Note: the PDK is modified. The flow below ran on ASAP7 with modified .lib files, in which the cells' delays, pin capacitances and power were randomly rescaled. The results are therefore not those of the original ASAP7. The other PDK files (.lef, .gds, wire RC) are unchanged.

$ cat src/rtl/cu_multicycle_if.sv
// Bus between the multi-cycle control unit and the memory / datapath side.
// master = control unit, slave = memory port plus register file, ALU and PC.
interface cu_multicycle_if #(
   parameter int INSTR_W = 9
);
   logic [INSTR_W-1:0] instr;
   logic               mem_ack;
   logic               zf;
   logic               sf;
   logic               cf;
   logic [1:0]         op;
   logic               imm_sel;
   logic               reg_en;
   logic               ld_sel;
   logic               flag_we;
   logic               ir_load;
   logic               pc_inc;
   logic               pc_load;
   logic               mem_req;
   logic               mem_we;
   logic               mem_addr_sel;
   logic               halted;
   logic               bus_err;
   logic [2:0]         state;

   modport master (
      input  instr, mem_ack, zf, sf, cf,
      output op, imm_sel, reg_en, ld_sel, flag_we, ir_load, pc_inc, pc_load,
             mem_req, mem_we, mem_addr_sel, halted, bus_err, state
   );

   modport slave (
      output instr, mem_ack, zf, sf, cf,
      input  op, imm_sel, reg_en, ld_sel, flag_we, ir_load, pc_inc, pc_load,
             mem_req, mem_we, mem_addr_sel, halted, bus_err, state
   );
endinterface

$ cat src/rtl/cu_multicycle.sv
// Multi-cycle control unit: FETCH/DECODE/EXEC/MEM sequencing over a req/ack
// memory handshake, with internal IR, flag register and bus-timeout halt.
module cu_multicycle #(
   parameter int INSTR_W     = 9,
   parameter int MEM_TIMEOUT = 15
) (
   input logic           clk,
   input logic           rst,
   cu_multicycle_if.master bus
);
   localparam logic [2:0] S_FETCH  = 3'd0;
   localparam logic [2:0] S_DECODE = 3'd1;
   localparam logic [2:0] S_EXEC   = 3'd2;
   localparam logic [2:0] S_MEM    = 3'd3;
   localparam logic [2:0] S_HALT   = 3'd4;

   localparam logic [3:0] OP_NOP  = 4'h0;
   localparam logic [3:0] OP_JZ   = 4'h1;
   localparam logic [3:0] OP_JC   = 4'h2;
   localparam logic [3:0] OP_JGT  = 4'h3;
   localparam logic [3:0] OP_CMPI = 4'h4;
   localparam logic [3:0] OP_CMP  = 4'h8;
   localparam logic [3:0] OP_ST   = 4'hC;
   localparam logic [3:0] OP_LD   = 4'hD;
   localparam logic [3:0] OP_JMP  = 4'hE;
   localparam logic [3:0] OP_HLT  = 4'hF;

   // Counter value during the last request cycle that may still be acked.
   localparam logic [7:0] WAIT_LAST = 8'(MEM_TIMEOUT - 1);

   logic [2:0]         state_q, state_n;
   logic [INSTR_W-1:0] ir_q;
   logic               zf_q, sf_q, cf_q;
   logic [7:0]         wait_q;
   logic               bus_err_q, bus_err_n;
   logic [3:0]         opc;
   logic               operand_unused;

   logic [1:0] op_c;
   logic       imm_sel_c, reg_en_c, ld_sel_c, flag_we_c, ir_load_c;
   logic       pc_inc_c, pc_load_c, mem_req_c, mem_we_c, mem_addr_sel_c;

   assign opc            = ir_q[INSTR_W-1 -: 4];
   assign operand_unused = ^ir_q[INSTR_W-5:0];

   always_comb begin
      state_n        = state_q;
      bus_err_n      = bus_err_q;
      op_c           = 2'b00;
      imm_sel_c      = 1'b0;
      reg_en_c       = 1'b0;
      ld_sel_c       = 1'b0;
      flag_we_c      = 1'b0;
      ir_load_c      = 1'b0;
      pc_inc_c       = 1'b0;
      pc_load_c      = 1'b0;
      mem_req_c      = 1'b0;
      mem_we_c       = 1'b0;
      mem_addr_sel_c = 1'b0;
      case (state_q)
         S_FETCH: begin
            mem_req_c = 1'b1;
            if (bus.mem_ack) begin
               ir_load_c = 1'b1;
               pc_inc_c  = 1'b1;
               state_n   = S_DECODE;
            end else if (wait_q == WAIT_LAST) begin
               state_n   = S_HALT;
               bus_err_n = 1'b1;
            end
         end
         S_DECODE: begin
            case (opc)
               OP_NOP: state_n = S_FETCH;
               OP_JZ: begin
                  pc_load_c = zf_q;
                  state_n   = S_FETCH;
               end
               OP_JC: begin
                  pc_load_c = cf_q;
                  state_n   = S_FETCH;
               end
               OP_JGT: begin
                  pc_load_c = !zf_q && !sf_q;
                  state_n   = S_FETCH;
               end
               OP_JMP: begin
                  pc_load_c = 1'b1;
                  state_n   = S_FETCH;
               end
               OP_HLT:       state_n = S_HALT;
               OP_ST, OP_LD: state_n = S_MEM;
               default:      state_n = S_EXEC;
            endcase
         end
         S_EXEC: begin
            op_c      = opc[1:0];
            imm_sel_c = (opc[3:2] == 2'b01);
            flag_we_c = 1'b1;
            reg_en_c  = (opc != OP_CMPI) && (opc != OP_CMP);
            state_n   = S_FETCH;
         end
         S_MEM: begin
            mem_req_c      = 1'b1;
            mem_addr_sel_c = 1'b1;
            mem_we_c       = (opc == OP_ST);
            if (bus.mem_ack) begin
               reg_en_c = (opc == OP_LD);
               ld_sel_c = (opc == OP_LD);
               state_n  = S_FETCH;
            end else if (wait_q == WAIT_LAST) begin
               state_n   = S_HALT;
               bus_err_n = 1'b1;
            end
         end
         S_HALT:  state_n = S_HALT;
         default: state_n = S_FETCH;
      endcase
   end

   always_ff @(posedge clk or posedge rst) begin
      if (rst) begin
         state_q   <= S_FETCH;
         ir_q      <= '0;
         zf_q      <= 1'b0;
         sf_q      <= 1'b0;
         cf_q      <= 1'b0;
         wait_q    <= 8'd0;
         bus_err_q <= 1'b0;
      end else begin
         state_q   <= state_n;
         bus_err_q <= bus_err_n;
         if (ir_load_c) ir_q <= bus.instr;
         if (flag_we_c) begin
            zf_q <= bus.zf;
            sf_q <= bus.sf;
            cf_q <= bus.cf;
         end
         // Any state change starts a fresh wait window for the next access.
         if (state_n != state_q)
            wait_q <= 8'd0;
         else if (mem_req_c && !bus.mem_ack)
            wait_q <= wait_q + 8'd1;
      end
   end

   // Outputs are forced low while reset is held so no strobe survives it.
   assign bus.op           = op_c & {2{~rst}};
   assign bus.imm_sel      = imm_sel_c & ~rst;
   assign bus.reg_en       = reg_en_c & ~rst;
   assign bus.ld_sel       = ld_sel_c & ~rst;
   assign bus.flag_we      = flag_we_c & ~rst;
   assign bus.ir_load      = ir_load_c & ~rst;
   assign bus.pc_inc       = pc_inc_c & ~rst;
   assign bus.pc_load      = pc_load_c & ~rst;
   assign bus.mem_req      = mem_req_c & ~rst;
   assign bus.mem_we       = mem_we_c & ~rst;
   assign bus.mem_addr_sel = mem_addr_sel_c & ~rst;
   assign bus.halted       = (state_q == S_HALT) & ~rst;
   assign bus.bus_err      = bus_err_q & ~rst;
   assign bus.state        = state_q & {3{~rst}};
endmodule

$ cat src/flat_wrapper.sv
// flat-port wrapper written by rule: the top's interface ports become plain ports
module cu_multicycle_flat 
#(
   parameter int INSTR_W     = 9,
   parameter int MEM_TIMEOUT = 15
)
  (clk, rst, bus_instr, bus_mem_ack, bus_zf, bus_sf, bus_cf, bus_op, bus_imm_sel, bus_reg_en, bus_ld_sel, bus_flag_we, bus_ir_load, bus_pc_inc, bus_pc_load, bus_mem_req, bus_mem_we, bus_mem_addr_sel, bus_halted, bus_bus_err, bus_state);
  cu_multicycle_if #(.INSTR_W(INSTR_W)) bus_i ();
  input logic clk;
  input logic rst;
  input wire logic [$bits(bus_i.instr)-1:0] bus_instr;
  input wire logic [$bits(bus_i.mem_ack)-1:0] bus_mem_ack;
  input wire logic [$bits(bus_i.zf)-1:0] bus_zf;
  input wire logic [$bits(bus_i.sf)-1:0] bus_sf;
  input wire logic [$bits(bus_i.cf)-1:0] bus_cf;
  output wire logic [$bits(bus_i.op)-1:0] bus_op;
  output wire logic [$bits(bus_i.imm_sel)-1:0] bus_imm_sel;
  output wire logic [$bits(bus_i.reg_en)-1:0] bus_reg_en;
  output wire logic [$bits(bus_i.ld_sel)-1:0] bus_ld_sel;
  output wire logic [$bits(bus_i.flag_we)-1:0] bus_flag_we;
  output wire logic [$bits(bus_i.ir_load)-1:0] bus_ir_load;
  output wire logic [$bits(bus_i.pc_inc)-1:0] bus_pc_inc;
  output wire logic [$bits(bus_i.pc_load)-1:0] bus_pc_load;
  output wire logic [$bits(bus_i.mem_req)-1:0] bus_mem_req;
  output wire logic [$bits(bus_i.mem_we)-1:0] bus_mem_we;
  output wire logic [$bits(bus_i.mem_addr_sel)-1:0] bus_mem_addr_sel;
  output wire logic [$bits(bus_i.halted)-1:0] bus_halted;
  output wire logic [$bits(bus_i.bus_err)-1:0] bus_bus_err;
  output wire logic [$bits(bus_i.state)-1:0] bus_state;
  assign bus_i.instr = bus_instr;
  assign bus_i.mem_ack = bus_mem_ack;
  assign bus_i.zf = bus_zf;
  assign bus_i.sf = bus_sf;
  assign bus_i.cf = bus_cf;
  assign bus_op = bus_i.op;
  assign bus_imm_sel = bus_i.imm_sel;
  assign bus_reg_en = bus_i.reg_en;
  assign bus_ld_sel = bus_i.ld_sel;
  assign bus_flag_we = bus_i.flag_we;
  assign bus_ir_load = bus_i.ir_load;
  assign bus_pc_inc = bus_i.pc_inc;
  assign bus_pc_load = bus_i.pc_load;
  assign bus_mem_req = bus_i.mem_req;
  assign bus_mem_we = bus_i.mem_we;
  assign bus_mem_addr_sel = bus_i.mem_addr_sel;
  assign bus_halted = bus_i.halted;
  assign bus_bus_err = bus_i.bus_err;
  assign bus_state = bus_i.state;
  cu_multicycle #(.INSTR_W(INSTR_W), .MEM_TIMEOUT(MEM_TIMEOUT)) u_core (.clk(clk), .rst(rst), .bus(bus_i));
endmodule
$ cat config.mk
export PLATFORM = asap7
export DESIGN_NAME = cu_multicycle_flat
export DESIGN_NICKNAME = d
export VERILOG_FILES = /design/src/rtl/cu_multicycle_if.sv /design/src/rtl/cu_multicycle.sv /design/src/flat_wrapper.sv
export SDC_FILE = /design/constraint.sdc
export NUM_CORES = 1
export LEC_CHECK = 0
export BUFFER_PORTS_ARGS = -buffer_cell BUFx4_ASAP7_75t_R
export CAP_MARGIN = 20
export CORE_ASPECT_RATIO = 1.4
export CORE_MARGIN = 2
export CORE_UTILIZATION = 40
export CORNER = TC
export CTS_CLUSTER_SIZE = 30
export DETAILED_ROUTE_END_ITERATION = 8
export PLACE_DENSITY_LB_ADDON = 0.08
export RECOVER_POWER = 100
export SLEW_MARGIN = 20
export SYNTH_ARGS = -nofsm -noshare
export SYNTH_HDL_FRONTEND = slang
export SYNTH_SLANG_ARGS = --single-unit
export TC_NLDM_LIB_FILES = /design/modified/asap7sc7p5t_AO_RVT_TT_nldm_211120.lib /design/modified/asap7sc7p5t_INVBUF_RVT_TT_nldm_220122.lib /design/modified/asap7sc7p5t_OA_RVT_TT_nldm_211120.lib /design/modified/asap7sc7p5t_SIMPLE_RVT_TT_nldm_211120.lib /design/modified/asap7sc7p5t_SEQ_RVT_TT_nldm_220123.lib
export TNS_END_PERCENT = 10
$ cat constraint.sdc
# times in ps, capacitances in fF
create_clock -name clk -period 510 [get_ports clk]
set_input_delay 102 -clock clk [delete_from_list [all_inputs] [get_ports clk]]
set_output_delay 102 -clock clk [all_outputs]
set_load 5 [all_outputs]
$ cat asap7_excerpts/config.mk
# From asap7/config.mk (excerpt)
# The design's config.mk overrides what is set with ?=.
export DONT_USE_CELLS          = *x1p*_ASAP7* *xp*_ASAP7*
export DONT_USE_CELLS          += SDF* ICG*
export PLACE_DENSITY ?= 0.60
export MIN_ROUTING_LAYER       ?= M2
export MIN_CLK_ROUTING_LAYER   ?= M4
export MAX_ROUTING_LAYER       ?= M7
$ cat asap7_excerpts/tech.lef
# From asap7/lef/asap7_tech_1x_201209.lef (excerpt)
LAYER M2
  TYPE ROUTING ;
  DIRECTION HORIZONTAL ;
  WIDTH 0.018 ;
  PITCH 0.045 0.036 ;
END M2
LAYER M3
  TYPE ROUTING ;
  DIRECTION VERTICAL ;
  PITCH 0.036 ;
  WIDTH 0.018 ;
END M3
LAYER M4
  TYPE ROUTING ;
  DIRECTION HORIZONTAL ;
  PITCH 0.048 ;
  WIDTH 0.024 ;
END M4
LAYER M5
  TYPE ROUTING ;
  DIRECTION VERTICAL ;
  PITCH 0.048 ;
  WIDTH 0.024 ;
END M5
LAYER M6
  TYPE ROUTING ;
  DIRECTION HORIZONTAL ;
  PITCH 0.064 ;
  WIDTH 0.032 ;
END M6
LAYER M7
  TYPE ROUTING ;
  DIRECTION VERTICAL ;
  PITCH 0.064 ;
  WIDTH 0.032 ;
  TYPE ROUTING ;
  DIRECTION VERTICAL ;
END M7
# From asap7/lef/asap7sc7p5t_28_R_1x_220121a.lef (excerpt)
SITE asap7sc7p5t
  CLASS CORE ;
  SIZE 0.054 BY 0.270 ;
END asap7sc7p5t
$ cat asap7_excerpts/setRC.tcl
# From asap7/setRC.tcl (excerpt)
# kohm/um and fF/um, for estimates until the routed wires are extracted.
set_layer_rc -layer M2 -resistance 4.62311E-02 -capacitance 1.84542E-01
set_layer_rc -layer M3 -resistance 3.63251E-02 -capacitance 1.53955E-01
set_layer_rc -layer M4 -resistance 2.03083E-02 -capacitance 1.89434E-01
set_layer_rc -layer M5 -resistance 1.93005E-02 -capacitance 1.71593E-01
set_layer_rc -layer M6 -resistance 1.18619E-02 -capacitance 1.76146E-01
set_layer_rc -layer M7 -resistance 1.25311E-02 -capacitance 1.47030E-01
set_wire_rc -signal -resistance 3.23151E-02 -capacitance 1.73323E-01
set_wire_rc -clock -resistance 5.13971E-02 -capacitance 1.44549E-01
$ cat asap7_excerpts/modified/cells.lib
/* modified .lib (not the original values) */
/* Excerpt of the modified library that the flow read. It holds, for a selection of cell families,
   the type with the most instances after synthesis of the first run. It also covers part of the
   worst setup path after synthesis of the first run. Delay tables are given for some arcs of that
   path, cut to the rows and columns near its slews and loads. The other tables are samples, cut to
   their first index points. Units and nominal conditions, the same in each file, are given once.
   Everything else is left out. */
/* /design/modified/asap7sc7p5t_AO_RVT_TT_nldm_211120.lib (modified) */
library (asap7sc7p5t_AO_RVT_TT_nldm_211120) {
  delay_model : table_lookup;
  capacitive_load_unit (1,ff);
  leakage_power_unit : "1pW";
  time_unit : "1ps";
  voltage_unit : "1V";
  nom_voltage : 0.7;
  lu_table_template (delay_template_7x7_x1) {
    variable_1 : input_net_transition;
    variable_2 : total_output_net_capacitance;
  }
  cell (AO21x1_ASAP7_75t_R) {
    area : 0.08748;
    leakage_power () {
      value : 76.4398;
    }
    pin (Y) {
      direction : output;
      function : "(A1 * A2) + (B)";
      max_capacitance : 46.08;
      timing () {
        related_pin : "A1";
        timing_sense : positive_unate;
        timing_type : combinational;
        cell_rise (delay_template_7x7_x1) {
          index_1 ("5, 10, 20");
          index_2 ("0.72, 1.44");
          values ( \
            "24.233, 28.9894", \
            "25.8432, 30.5973", \
            "28.801, 33.5601" \
          );
        }
      }
    }
    pin (A1) {
      direction : input;
      capacitance : 0.561585;
    }
    pin (A2) {
      direction : input;
      capacitance : 0.57572;
    }
    pin (B) {
      direction : input;
      capacitance : 0.576444;
    }
  }
}
/* /design/modified/asap7sc7p5t_INVBUF_RVT_TT_nldm_220122.lib (modified) */
library (asap7sc7p5t_INVBUF_RVT_TT_nldm_211120) {
  lu_table_template (delay_template_7x7_x1) {
    variable_1 : input_net_transition;
    variable_2 : total_output_net_capacitance;
  }
  power_lut_template (power_template_7x7_x1) {
    variable_1 : input_transition_time;
    variable_2 : total_output_net_capacitance;
  }
  cell (BUFx2_ASAP7_75t_R) {
    area : 0.0729;
    leakage_power () {
      value : 170.532;
    }
    pin (Y) {
      direction : output;
      function : "A";
      max_capacitance : 92.16;
      timing () {
        related_pin : "A";
        timing_sense : positive_unate;
        timing_type : combinational;
        cell_rise (delay_template_7x7_x1) {
          index_1 ("20, 40, 80");
          index_2 ("2.88, 5.76");
          values ( \
            "34.9556, 43.2031", \
            "42.5248, 50.8584", \
            "52.7286, 61.1226" \
          );
        }
      }
      internal_power () {
        related_pin : "A";
        rise_power (power_template_7x7_x1) {
          index_1 ("5, 10, 20");
          index_2 ("1.44, 2.88, 5.76");
          values ( \
            "0.187696, 0.196672, 0.204778", \
            "0.18376, 0.191991, 0.201169", \
            "0.175566, 0.18082, 0.186714" \
          );
        }
      }
    }
    pin (A) {
      direction : input;
      capacitance : 0.539622;
    }
  }
  cell (INVx1_ASAP7_75t_R) {
    area : 0.04374;
    leakage_power () {
      value : 37.3459;
    }
    pin (Y) {
      direction : output;
      function : "!A";
      max_capacitance : 46.08;
      timing () {
        related_pin : "A";
        timing_sense : negative_unate;
        timing_type : combinational;
        cell_fall (delay_template_7x7_x1) {
          index_1 ("40, 80");
          index_2 ("1.44, 2.88, 5.76");
          values ( \
            "30.6549, 42.2831, 60.2843", \
            "40.7948, 57.0982, 81.0851" \
          );
        }
      }
    }
    pin (A) {
      direction : input;
      capacitance : 0.545537;
    }
  }
}
/* /design/modified/asap7sc7p5t_OA_RVT_TT_nldm_211120.lib (modified) */
library (asap7sc7p5t_OA_RVT_TT_nldm_211120) {
  lu_table_template (delay_template_7x7_x1) {
    variable_1 : input_net_transition;
    variable_2 : total_output_net_capacitance;
  }
  cell (OA21x2_ASAP7_75t_R) {
    area : 0.10206;
    leakage_power () {
      value : 160.04;
    }
    pin (Y) {
      direction : output;
      function : "(A1 * B) + (A2 * B)";
      max_capacitance : 92.16;
      timing () {
        related_pin : "A1";
        timing_sense : positive_unate;
        timing_type : combinational;
        cell_rise (delay_template_7x7_x1) {
          index_1 ("5, 10, 20");
          index_2 ("1.44, 2.88");
          values ( \
            "22.7177, 26.6897", \
            "24.3557, 28.3251", \
            "27.921, 31.8301" \
          );
        }
      }
    }
    pin (A1) {
      direction : input;
      capacitance : 0.515856;
    }
    pin (A2) {
      direction : input;
      capacitance : 0.543949;
    }
    pin (B) {
      direction : input;
      capacitance : 0.532568;
    }
  }
}
/* /design/modified/asap7sc7p5t_SIMPLE_RVT_TT_nldm_211120.lib (modified) */
library (asap7sc7p5t_SIMPLE_RVT_TT_nldm_211120) {
  lu_table_template (delay_template_7x7_x1) {
    variable_1 : input_net_transition;
    variable_2 : total_output_net_capacitance;
  }
  power_lut_template (power_template_7x7_x1) {
    variable_1 : input_transition_time;
    variable_2 : total_output_net_capacitance;
  }
  cell (AND4x1_ASAP7_75t_R) {
    area : 0.10206;
    leakage_power () {
      value : 97.6555;
    }
    pin (Y) {
      direction : output;
      function : "(A * B * C * D)";
      max_capacitance : 46.08;
      timing () {
        related_pin : "A";
        timing_sense : positive_unate;
        timing_type : combinational;
        cell_rise (delay_template_7x7_x1) {
          index_1 ("5, 10");
          index_2 ("0.72, 1.44, 2.88");
          values ( \
            "40.9451, 47.3584, 58.211", \
            "42.7, 49.1682, 59.9408" \
          );
        }
      }
    }
    pin (A) {
      direction : input;
      capacitance : 0.404342;
    }
    pin (B) {
      direction : input;
      capacitance : 0.375714;
    }
    pin (C) {
      direction : input;
      capacitance : 0.373527;
    }
    pin (D) {
      direction : input;
      capacitance : 0.38609;
    }
  }
  cell (NAND2x1_ASAP7_75t_R) {
    area : 0.08748;
    leakage_power () {
      value : 86.6737;
    }
    pin (Y) {
      direction : output;
      function : "(!A) + (!B)";
      max_capacitance : 46.08;
      timing () {
        related_pin : "A";
        timing_sense : negative_unate;
        timing_type : combinational;
        cell_rise (delay_template_7x7_x1) {
          index_1 ("5, 10");
          index_2 ("0.72, 1.44");
          values ( \
            "11.311, 14.542", \
            "13.1808, 16.5179" \
          );
        }
      }
      internal_power () {
        related_pin : "B";
        rise_power (power_template_7x7_x1) {
          index_1 ("5, 10, 20");
          index_2 ("0.72, 1.44");
          values ( \
            "0.209407, 0.217737", \
            "0.201168, 0.207695", \
            "0.193019, 0.197985" \
          );
        }
      }
    }
    pin (A) {
      direction : input;
      capacitance : 0.861459;
    }
    pin (B) {
      direction : input;
      capacitance : 0.861588;
    }
  }
  cell (NOR2x1_ASAP7_75t_R) {
    area : 0.08748;
    leakage_power () {
      value : 96.8341;
    }
    pin (Y) {
      direction : output;
      function : "(!A * !B)";
      max_capacitance : 46.08;
      timing () {
        related_pin : "B";
        timing_sense : negative_unate;
        timing_type : combinational;
        cell_rise (delay_template_7x7_x1) {
          index_1 ("20, 40");
          index_2 ("1.44, 2.88, 5.76, 11.52");
          values ( \
            "17.7242, 24.2178, 36.8443, 61.9021", \
            "22.8636, 31.2039, 44.181, 69.3032" \
          );
        }
      }
    }
    pin (A) {
      direction : input;
      capacitance : 0.791074;
    }
    pin (B) {
      direction : input;
      capacitance : 0.803572;
    }
  }
  cell (OR3x1_ASAP7_75t_R) {
    area : 0.08748;
    leakage_power () {
      value : 90.8836;
    }
    pin (Y) {
      direction : output;
      function : "(A) + (B) + (C)";
      max_capacitance : 46.08;
      timing () {
        related_pin : "A";
        timing_sense : positive_unate;
        timing_type : combinational;
        cell_fall (delay_template_7x7_x1) {
          index_1 ("20, 40, 80, 160");
          index_2 ("0.72, 1.44");
          values ( \
            "58.4221, 65.4885", \
            "69.2024, 76.4285", \
            "85.2937, 92.6917", \
            "108.446, 116.331" \
          );
        }
      }
    }
    pin (A) {
      direction : input;
      capacitance : 0.485037;
    }
    pin (B) {
      direction : input;
      capacitance : 0.453511;
    }
    pin (C) {
      direction : input;
      capacitance : 0.453745;
    }
  }
  cell (TIEHIx1_ASAP7_75t_R) {
    area : 0.04374;
    leakage_power () {
      value : 0.68393;
    }
    pin (H) {
      direction : output;
      function : "1";
    }
  }
  cell (XOR2x2_ASAP7_75t_R) {
    area : 0.16038;
    leakage_power () {
      value : 284.761;
    }
    pin (Y) {
      direction : output;
      function : "(A * !B) + (!A * B)";
      max_capacitance : 92.16;
      timing () {
        related_pin : "A";
        timing_sense : positive_unate;
        timing_type : combinational;
        when : "!B";
        cell_rise (delay_template_7x7_x1) {
          index_1 ("5, 10, 20");
          index_2 ("1.44, 2.88");
          values ( \
            "46.8106, 54.7494", \
            "49.2619, 57.1954", \
            "53.8073, 61.7037" \
          );
        }
      }
    }
    pin (A) {
      direction : input;
      capacitance : 0.727461;
    }
    pin (B) {
      direction : input;
      capacitance : 0.767904;
    }
  }
}
/* /design/modified/asap7sc7p5t_SEQ_RVT_TT_nldm_220123.lib (modified) */
library (asap7sc7p5t_SEQ_RVT_TT_nldm_220123) {
  lu_table_template (delay_template_7x7) {
    variable_1 : input_net_transition;
    variable_2 : total_output_net_capacitance;
  }
  power_lut_template (passive_power_template_7x1) {
    variable_1 : input_transition_time;
  }
  cell (DFFASRHQNx1_ASAP7_75t_R) {
    area : 0.37908;
    leakage_power () {
      value : 300.097;
    }
    pin (QN) {
      direction : output;
      function : "IQN";
      max_capacitance : 46.08;
      timing () {
        related_pin : "CLK";
        timing_sense : non_unate;
        timing_type : rising_edge;
        cell_rise (delay_template_7x7) {
          index_1 ("5, 10");
          index_2 ("2.88, 5.76");
          values ( \
            "94.2523, 114.708", \
            "96.7591, 117.216" \
          );
        }
      }
    }
    pin (CLK) {
      direction : input;
      capacitance : 0.374948;
      internal_power () {
        when : "(!D * !RESETN * !SETN * !QN)";
        rise_power (passive_power_template_7x1) {
          index_1 ("5, 10");
          values ( \
            "0.210941, 0.208645" \
          );
        }
      }
    }
    pin (D) {
      direction : input;
      capacitance : 0.45496;
    }
    pin (RESETN) {
      direction : input;
      capacitance : 0.59923;
    }
    pin (SETN) {
      direction : input;
      capacitance : 0.874355;
    }
    ff (IQN,IQNN) {
      clear : "!SETN";
      clocked_on : "CLK";
      next_state : "!D";
      preset : "!RESETN";
    }
  }
}
Results with the modified .lib:
; ---- The excerpt's cells in the synthesized netlist of the first run
[synth_cell_usage]
columns = cell_type, count, area_um2
row1 = DFFASRHQNx1, 19, 7.203
row2 = BUFx2, 18, 1.312
row3 = INVx1, 16, 0.700
row4 = NAND2x1, 14, 1.225
row5 = OA21x2, 12, 1.225
row6 = AND4x1, 10, 1.021
row7 = NOR2x1, 9, 0.787
row8 = AO21x1, 8, 0.700
row9 = OR3x1, 8, 0.700
row10 = XOR2x2, 4, 0.642
row11 = TIEHIx1, 1, 0.044
row12 = other types (12), 40, 4.039
row13 = all cells, 159, 19.596

; ---- Worst setup path after synthesis of the first run, arc by arc
; OpenSTA, ideal clock, no wires.
[synth_launch]
path_kind = reg2out
launch_clock_arrival_ps = 0.0
[synth_path_arcs]
columns = cell_type, arc, edge_in_out, in_slew_ps, output_load_fF, cell_delay_ps
row1 = DFFASRHQNx1, CLK -> QN, rise -> rise, 0.0, 4.49, 103.2
row2 = INVx1, A -> Y, rise -> fall, 76.4, 3.85, 63.7
row3 = OR3x1, A -> Y, fall -> fall, 72.9, 0.54, 80.6
row4 = BUFx2, A -> Y, fall -> fall, 24.4, 6.95, 48.6
row5 = NOR2x1, B -> Y, fall -> rise, 38.0, 5.54, 42.4
row6 = BUFx2, A -> Y, rise -> rise, 61.5, 5.00, 54.2
[synth_path_end]
arrival_time_ps = 392.7
required_ps = 408.0
setup_slack_ps = 15.3

Results with the modified .lib:
==> impl_metrics.toml, run 1 <==
[outcome]
outcome = "completed"

[logic_synthesis]
synth_cell_types = 23
yosys.area.top_type = "DFFASRHQNx1"
ys.flop_type = "DFFASRHQNx1"
synth_top_area_share_pct = 36.8
yosys-top-cells-area = "DFFASRHQNx1, BUFx2, NAND2x1"
synth_area_per_cell_um2 = 0.123
ys_seq_area_share_pct = 36.8
syn_area_um2 = 19.6
ys_warn_count = 1
synth_cells = 159
ys_ff_latch = 19
async_flop_share_pct = 100

[setup_path]
r2r-end = "u_core.wait_q[7]"
path_class = "flip-flop to primary output"
cp_max_fo = 5
required_ps = 408
rr_worst_depth = 5
start_kind = "flip-flop"
endpoint_kind = "primary output"
rr_startpoint = "u_core.wait_q[0]"
rrSetupSlack_ps = 23
critical_path_arrival_ps = 401

[place]
dp_slack_ps = 31.7
hpwl_um = 347
globalplace.congestion = 0.507
port_buffers = 26

[detailed_routing]
vias = 1441
routed_wl_um = 425
route.detailed.drc = 0
dr.pass1.iters = 2
antenna_left = 0
drtIter0Drc = 8
via_per_inst = 5.56
wire_per_inst_um = 1.64

[floorplan]
floorplan.core_area_um2 = 47.2
dieArea_um2 = 122
fp.dieH_um = 12.3
io_pins = 32
dieWidth_um = 9.92
row_count = 30
initial_utilization_pct = 41.5

[sta]
tns_ps = 0
slew_viol_final = 0
maxSlewHeadroom_pct = 63.8
hold_viol = 0
skew_ps = 5.65
finalSetupViolCount = 0
worst_pin_slew_ps = 116
period_minus_slack_ps = 503
worst_slack_ps = 6.67
rsz0062_at_grt = "yes"
fin_crit_sh_pct = 98.7
timing.fmax_mhz = 1990

[power]
peakVddDrop_v = 0.00140
p_leak_uw = 0.0239
p_per_area_nw_per_um2 = 2170
total_power_uw = 53.6

[hold_path]
hp-start = "bus_cf"
hold_path_depth = 2
min_path_type = "input port to flip-flop"
holdPathEnd = "u_core.cf_q"

[layout]
fin_nets = 215
drive_gt1_share_pct = 40.2
multiInputGateArea_um2 = 10.2
antenna-diode-count = 0
ff_latch_area_um2 = 7.20
layout_common_cells = "BUFx4, DFFASRHQNx1, TIEHIx1, INVx1, NAND2x1"
fill_cells = 277
syn2layout_area_growth_pct = 26.3
final_common_cell = "BUFx4"

[grt]
grt_overflow = 0
grt_max_degree = 14
grt_usage_pct = 4.30
grt_pass1_vias = 1404
grt_pass1_wl_um = 682

[clocking]
htreeDepth = 1
clk_pin_slew_ps = 45
clock_latency_ps = 64
clkSinkCount = 19
cts_tree = "built"
root_buffer = "BUFx2"
cts_buffers = 3
cts.path.max_buffers = 2

[run]
drv_cap = 0
[final cells by class]
class                      instances  area share, %
clock buffer                       3          0.884
clock inverter                     1          0.354
inverter                          16           2.95
multi-input combinational        103           41.1
sequential                        19           29.1
tap                               60           7.07
tie                               19           3.36
timing repair buffer              38           15.2
[sequential cells by signal, summed over array words and instances, names as in the netlist]
| signal | cells |
|---|---|
| u_core.bus_err_q | 1 |
| u_core.cf_q | 1 |
| u_core.ir_q | 4 |
| u_core.sf_q | 1 |
| u_core.state_q | 3 |
| u_core.wait_q | 8 |
| u_core.zf_q | 1 |
[synth_stat cells, types with 4 or more instances]
cell type	number
OR4x1	5
INVx1	16
OA21x2	12
AND2x2	10
DFFASRHQNx1	19
OR2x2	4
AO21x1	8
NAND2x1	14
AND4x1	10
XOR2x2	4
BUFx2	18
AND3x1	9
OR3x1	8
NOR2x1	9
[power breakdown]
part | internal, µW | switching (µW) | total (µW) | leakage [µW]
registers | 22.2 | 0.698 | 22.9 | 0.00314
clock network | 7.52 | 13.5 | 21.0 | 0.000330
logic | 4.84 | 4.86 | 9.72 | 0.0205
[per-stage QoR]
stage	hold WS (ps)	cell area, µm²	util (%)	cells
finish	58.4	24.7	52.4	259
global route	51.4	24.7	52.4	259
CTS	54.9	24.7	52.3	259
detailed placement	79.8	24.1	51.0	252
global placement	79.9	24.1	51.0	252
floorplan	75.9	20.4	-	177
[timing repair]
item                                    4_1_cts  5_1_grt
pin swaps                                     3        4
resized for setup                             3        6
cloned                                        0        0
endpoints found under the setup margin        5        9
hold buffers                                  0        0
setup buffers                                 3        0
[per-layer routing]
metal	routed length (µm)	GRT usage, %
M7	0	0
M6	0	0
M5	22	1.60
M4	17	0.861
M3	225	9.66
M2	159	8.53
[critical path: stages (launching register included)]
cell         delay, ps
DFFASRHQNx1         98
BUFx3               38
NAND2x1             13
OR3x1               76
INVx2               30
AND3x1              48
BUFx6f              33
[logic make-up (layout without fill, tap and decap cells)]
family,count (synthesis),in the layout,share of synthesized area (%)
AO/OA/AOI/OAI,27,27,14.2
XOR/XNOR,7,7,5.73
AND/OR/NAND/NOR,69,69,31.9
buffers and inverters,36,58,11.2
flip-flops,19,19,36.8
other,1,19,0.223
[worst max-delay path by stage]
stage / end / start / cells past startpoint
CTS: bus_imm_sel / u_core.state_q[0] / 6
finish: bus_imm_sel / u_core.state_q[0] / 6
detailed placement: u_core.wait_q[7] / u_core.wait_q[0] / 5
global placement: u_core.wait_q[7] / u_core.wait_q[0] / 5
floorplan: bus_pc_inc / u_core.state_q[2] / 5
global route: bus_imm_sel / u_core.state_q[0] / 6
No activity file was read; power rests on OpenSTA's default activity.
==> run 2, diff against run 1 <==
CORE_MARGIN = 2.5   (was 2)
RECOVER_POWER = 25   (was 100)
clock period = 427 ps   (was 510 ps; I/O delays follow)
Results with the modified .lib:
==> impl_metrics.toml, run 2 (synthesis gave the netlist of run 1 again) <==
[detailed_routing]
dr.pass1.iters = 2
antenna_left = 0
drtIter0Drc = 33
route.detailed.drc = 0
wire_per_inst_um = 1.63
via_per_inst = 5.40
vias = 1457
routed_wl_um = 440

[floorplan]
dieWidth_um = 10.9
floorplan.core_area_um2 = 45.7
dieArea_um2 = 145
row_count = 29
io_pins = 32
initial_utilization_pct = 42.9
fp.dieH_um = 13.3

[place]
place_inst = 263
globalplace.congestion = 0.485
place_area_um2 = 25.2
port_buffers = 26
hpwl_um = 370

[layout]
final_common_cell = "BUFx3"
largestRegisters = "u_core.wait_q (8), u_core.ir_q (4), u_core.state_q (3)"
antenna-diode-count = 0
fin_nets = 228
syn2layout_area_growth_pct = 34.0
layout_common_cells = "BUFx3, DFFASRHQNx1, TIEHIx1, BUFx4, NAND2x1"
final_cell_area_um2 = 26.3
drive_gt1_share_pct = 44.8
fin_util_pct = 57.5
fin_cells = 270
top_register = "u_core.wait_q"
largest_reg_flops = 8

[power]
peakVddDrop_v = 0.00136
p_seq_share_pct = 42.4
p_clk_share_pct = 38.8
netSwitchingFraction_pct = 35.3
p_leak_uw = 0.0289
power_switching_uw = 22.8
p_comb_share_pct = 18.8
p_per_area_nw_per_um2 = 2460
p_int_uw = 41.7

[setup_path]
critical_path_arrival_ps = 402
required_ps = 342
endpoint_kind = "primary output"
start_kind = "flip-flop"
path_class = "flip-flop to primary output"
cp_max_fo = 4

[clocking]
holdBufCountCts = 0
clock_latency_ps = 65
htreeDepth = 1
clkSinkCount = 19
cts.path.max_buffers = 2
root_buffer = "BUFx2"
clk_pin_slew_ps = 46
cts_tree = "built"
cts_buffers = 3

[grt]
grt_pass1_wl_um = 714
grt_usage_pct = 3.79
grt_max_degree = 13
grt_pass1_vias = 1443
grt_overflow = 0

[run]
drv_cap = 0

[outcome]
outcome = "finished, violations left"
violations = "setup timing"

[sta]
period_minus_slack_ps = 487
timing.fmax_mhz = 2050
worst_pin_slew_ps = 92.0
worst_slack_ps = -59.9
rsz0062_at_grt = "yes"
finalSetupViolCount = 20
skew_ps = 5.86
fin_crit_sh_pct = 114
hold_viol = 0
slew_viol_final = 0
maxSlewHeadroom_pct = 71.2
hold_ws_ps = 40.3

[hold_path]
min_path_type = "input port to flip-flop"
## run 2: final timing paths
path / from / endpoint / slack, ps / depth (start not counted)
max: u_core.state_q[0] / bus_imm_sel / -60 / 6
min: bus_zf / u_core.zf_q / 40 / 2
max reg2reg: u_core.wait_q[1] / u_core.wait_q[7] / -30 / 5
min reg2reg: u_core.bus_err_q / u_core.bus_err_q / 75 / 1
max in group asynchronous: rst / u_core.state_q[1] / 265 / 4
min in group asynchronous: rst / u_core.wait_q[3] / 116 / 4
## run 2: power by group through the flow
| stage | sequential [µW] | clock [µW] | combinational (µW) |
|---|---|---|---|
| after floorplan | 28.6 | 0 | 6.82 |
| after global routing | 27.4 | 27.8 | 12.9 |
| after detailed placement | 28.4 | 0 | 12.1 |
| after CTS | 27.4 | 26.3 | 12.2 |
| final | 27.4 | 25.1 | 12.1 |
| after global placement | 28.4 | 0 | 12.1 |
## run 2: final cells by class
class,count,area [µm²]
clock buffers,3,0.219
clock inverters,1,0.0875
fillers,272,19.4
inverters,16,0.758
multi-input cells,103,10.2
flip-flops and latches,19,7.20
well taps,58,1.69
tie cells,19,0.831
repair buffers,51,5.25
## run 2: per-stage QoR
step / TNS, ps / setup WS, ps / total power [µW]
CTS: -577 / -62.9 / 65.8
finish: -551 / -59.9 / 64.6
global route: -869 / -78.7 / 68.1
detailed placement: -64.1 / -28.6 / 40.5
floorplan: -193 / -50.4 / 35.4
global placement: -46.7 / -24.6 / 40.5
## run 2: timing repair
item,in CTS,in global routing
resized for setup,21,2
endpoints found under the setup margin,20,22
setup buffers,3,0
pin swaps,10,1
## run 2: routing by layer
metal  vias up  track usage, %  routed length (µm)
M4          17           0.978                  21
M6           0               0                   0
M1         605               -                   -
M5           0            1.72                  25
M7           -               0                   0
M3          54            8.19                 229
M2         781            7.41                 164
## run 2: worst max-delay path, cell delays in order (launching register included)
cell and delay [ps]:
DFFASRHQNx1 96, BUFx3 38, NAND2x1 13, OR3x1 75
INVx2 31, AND3x1 49, BUFx6f 33
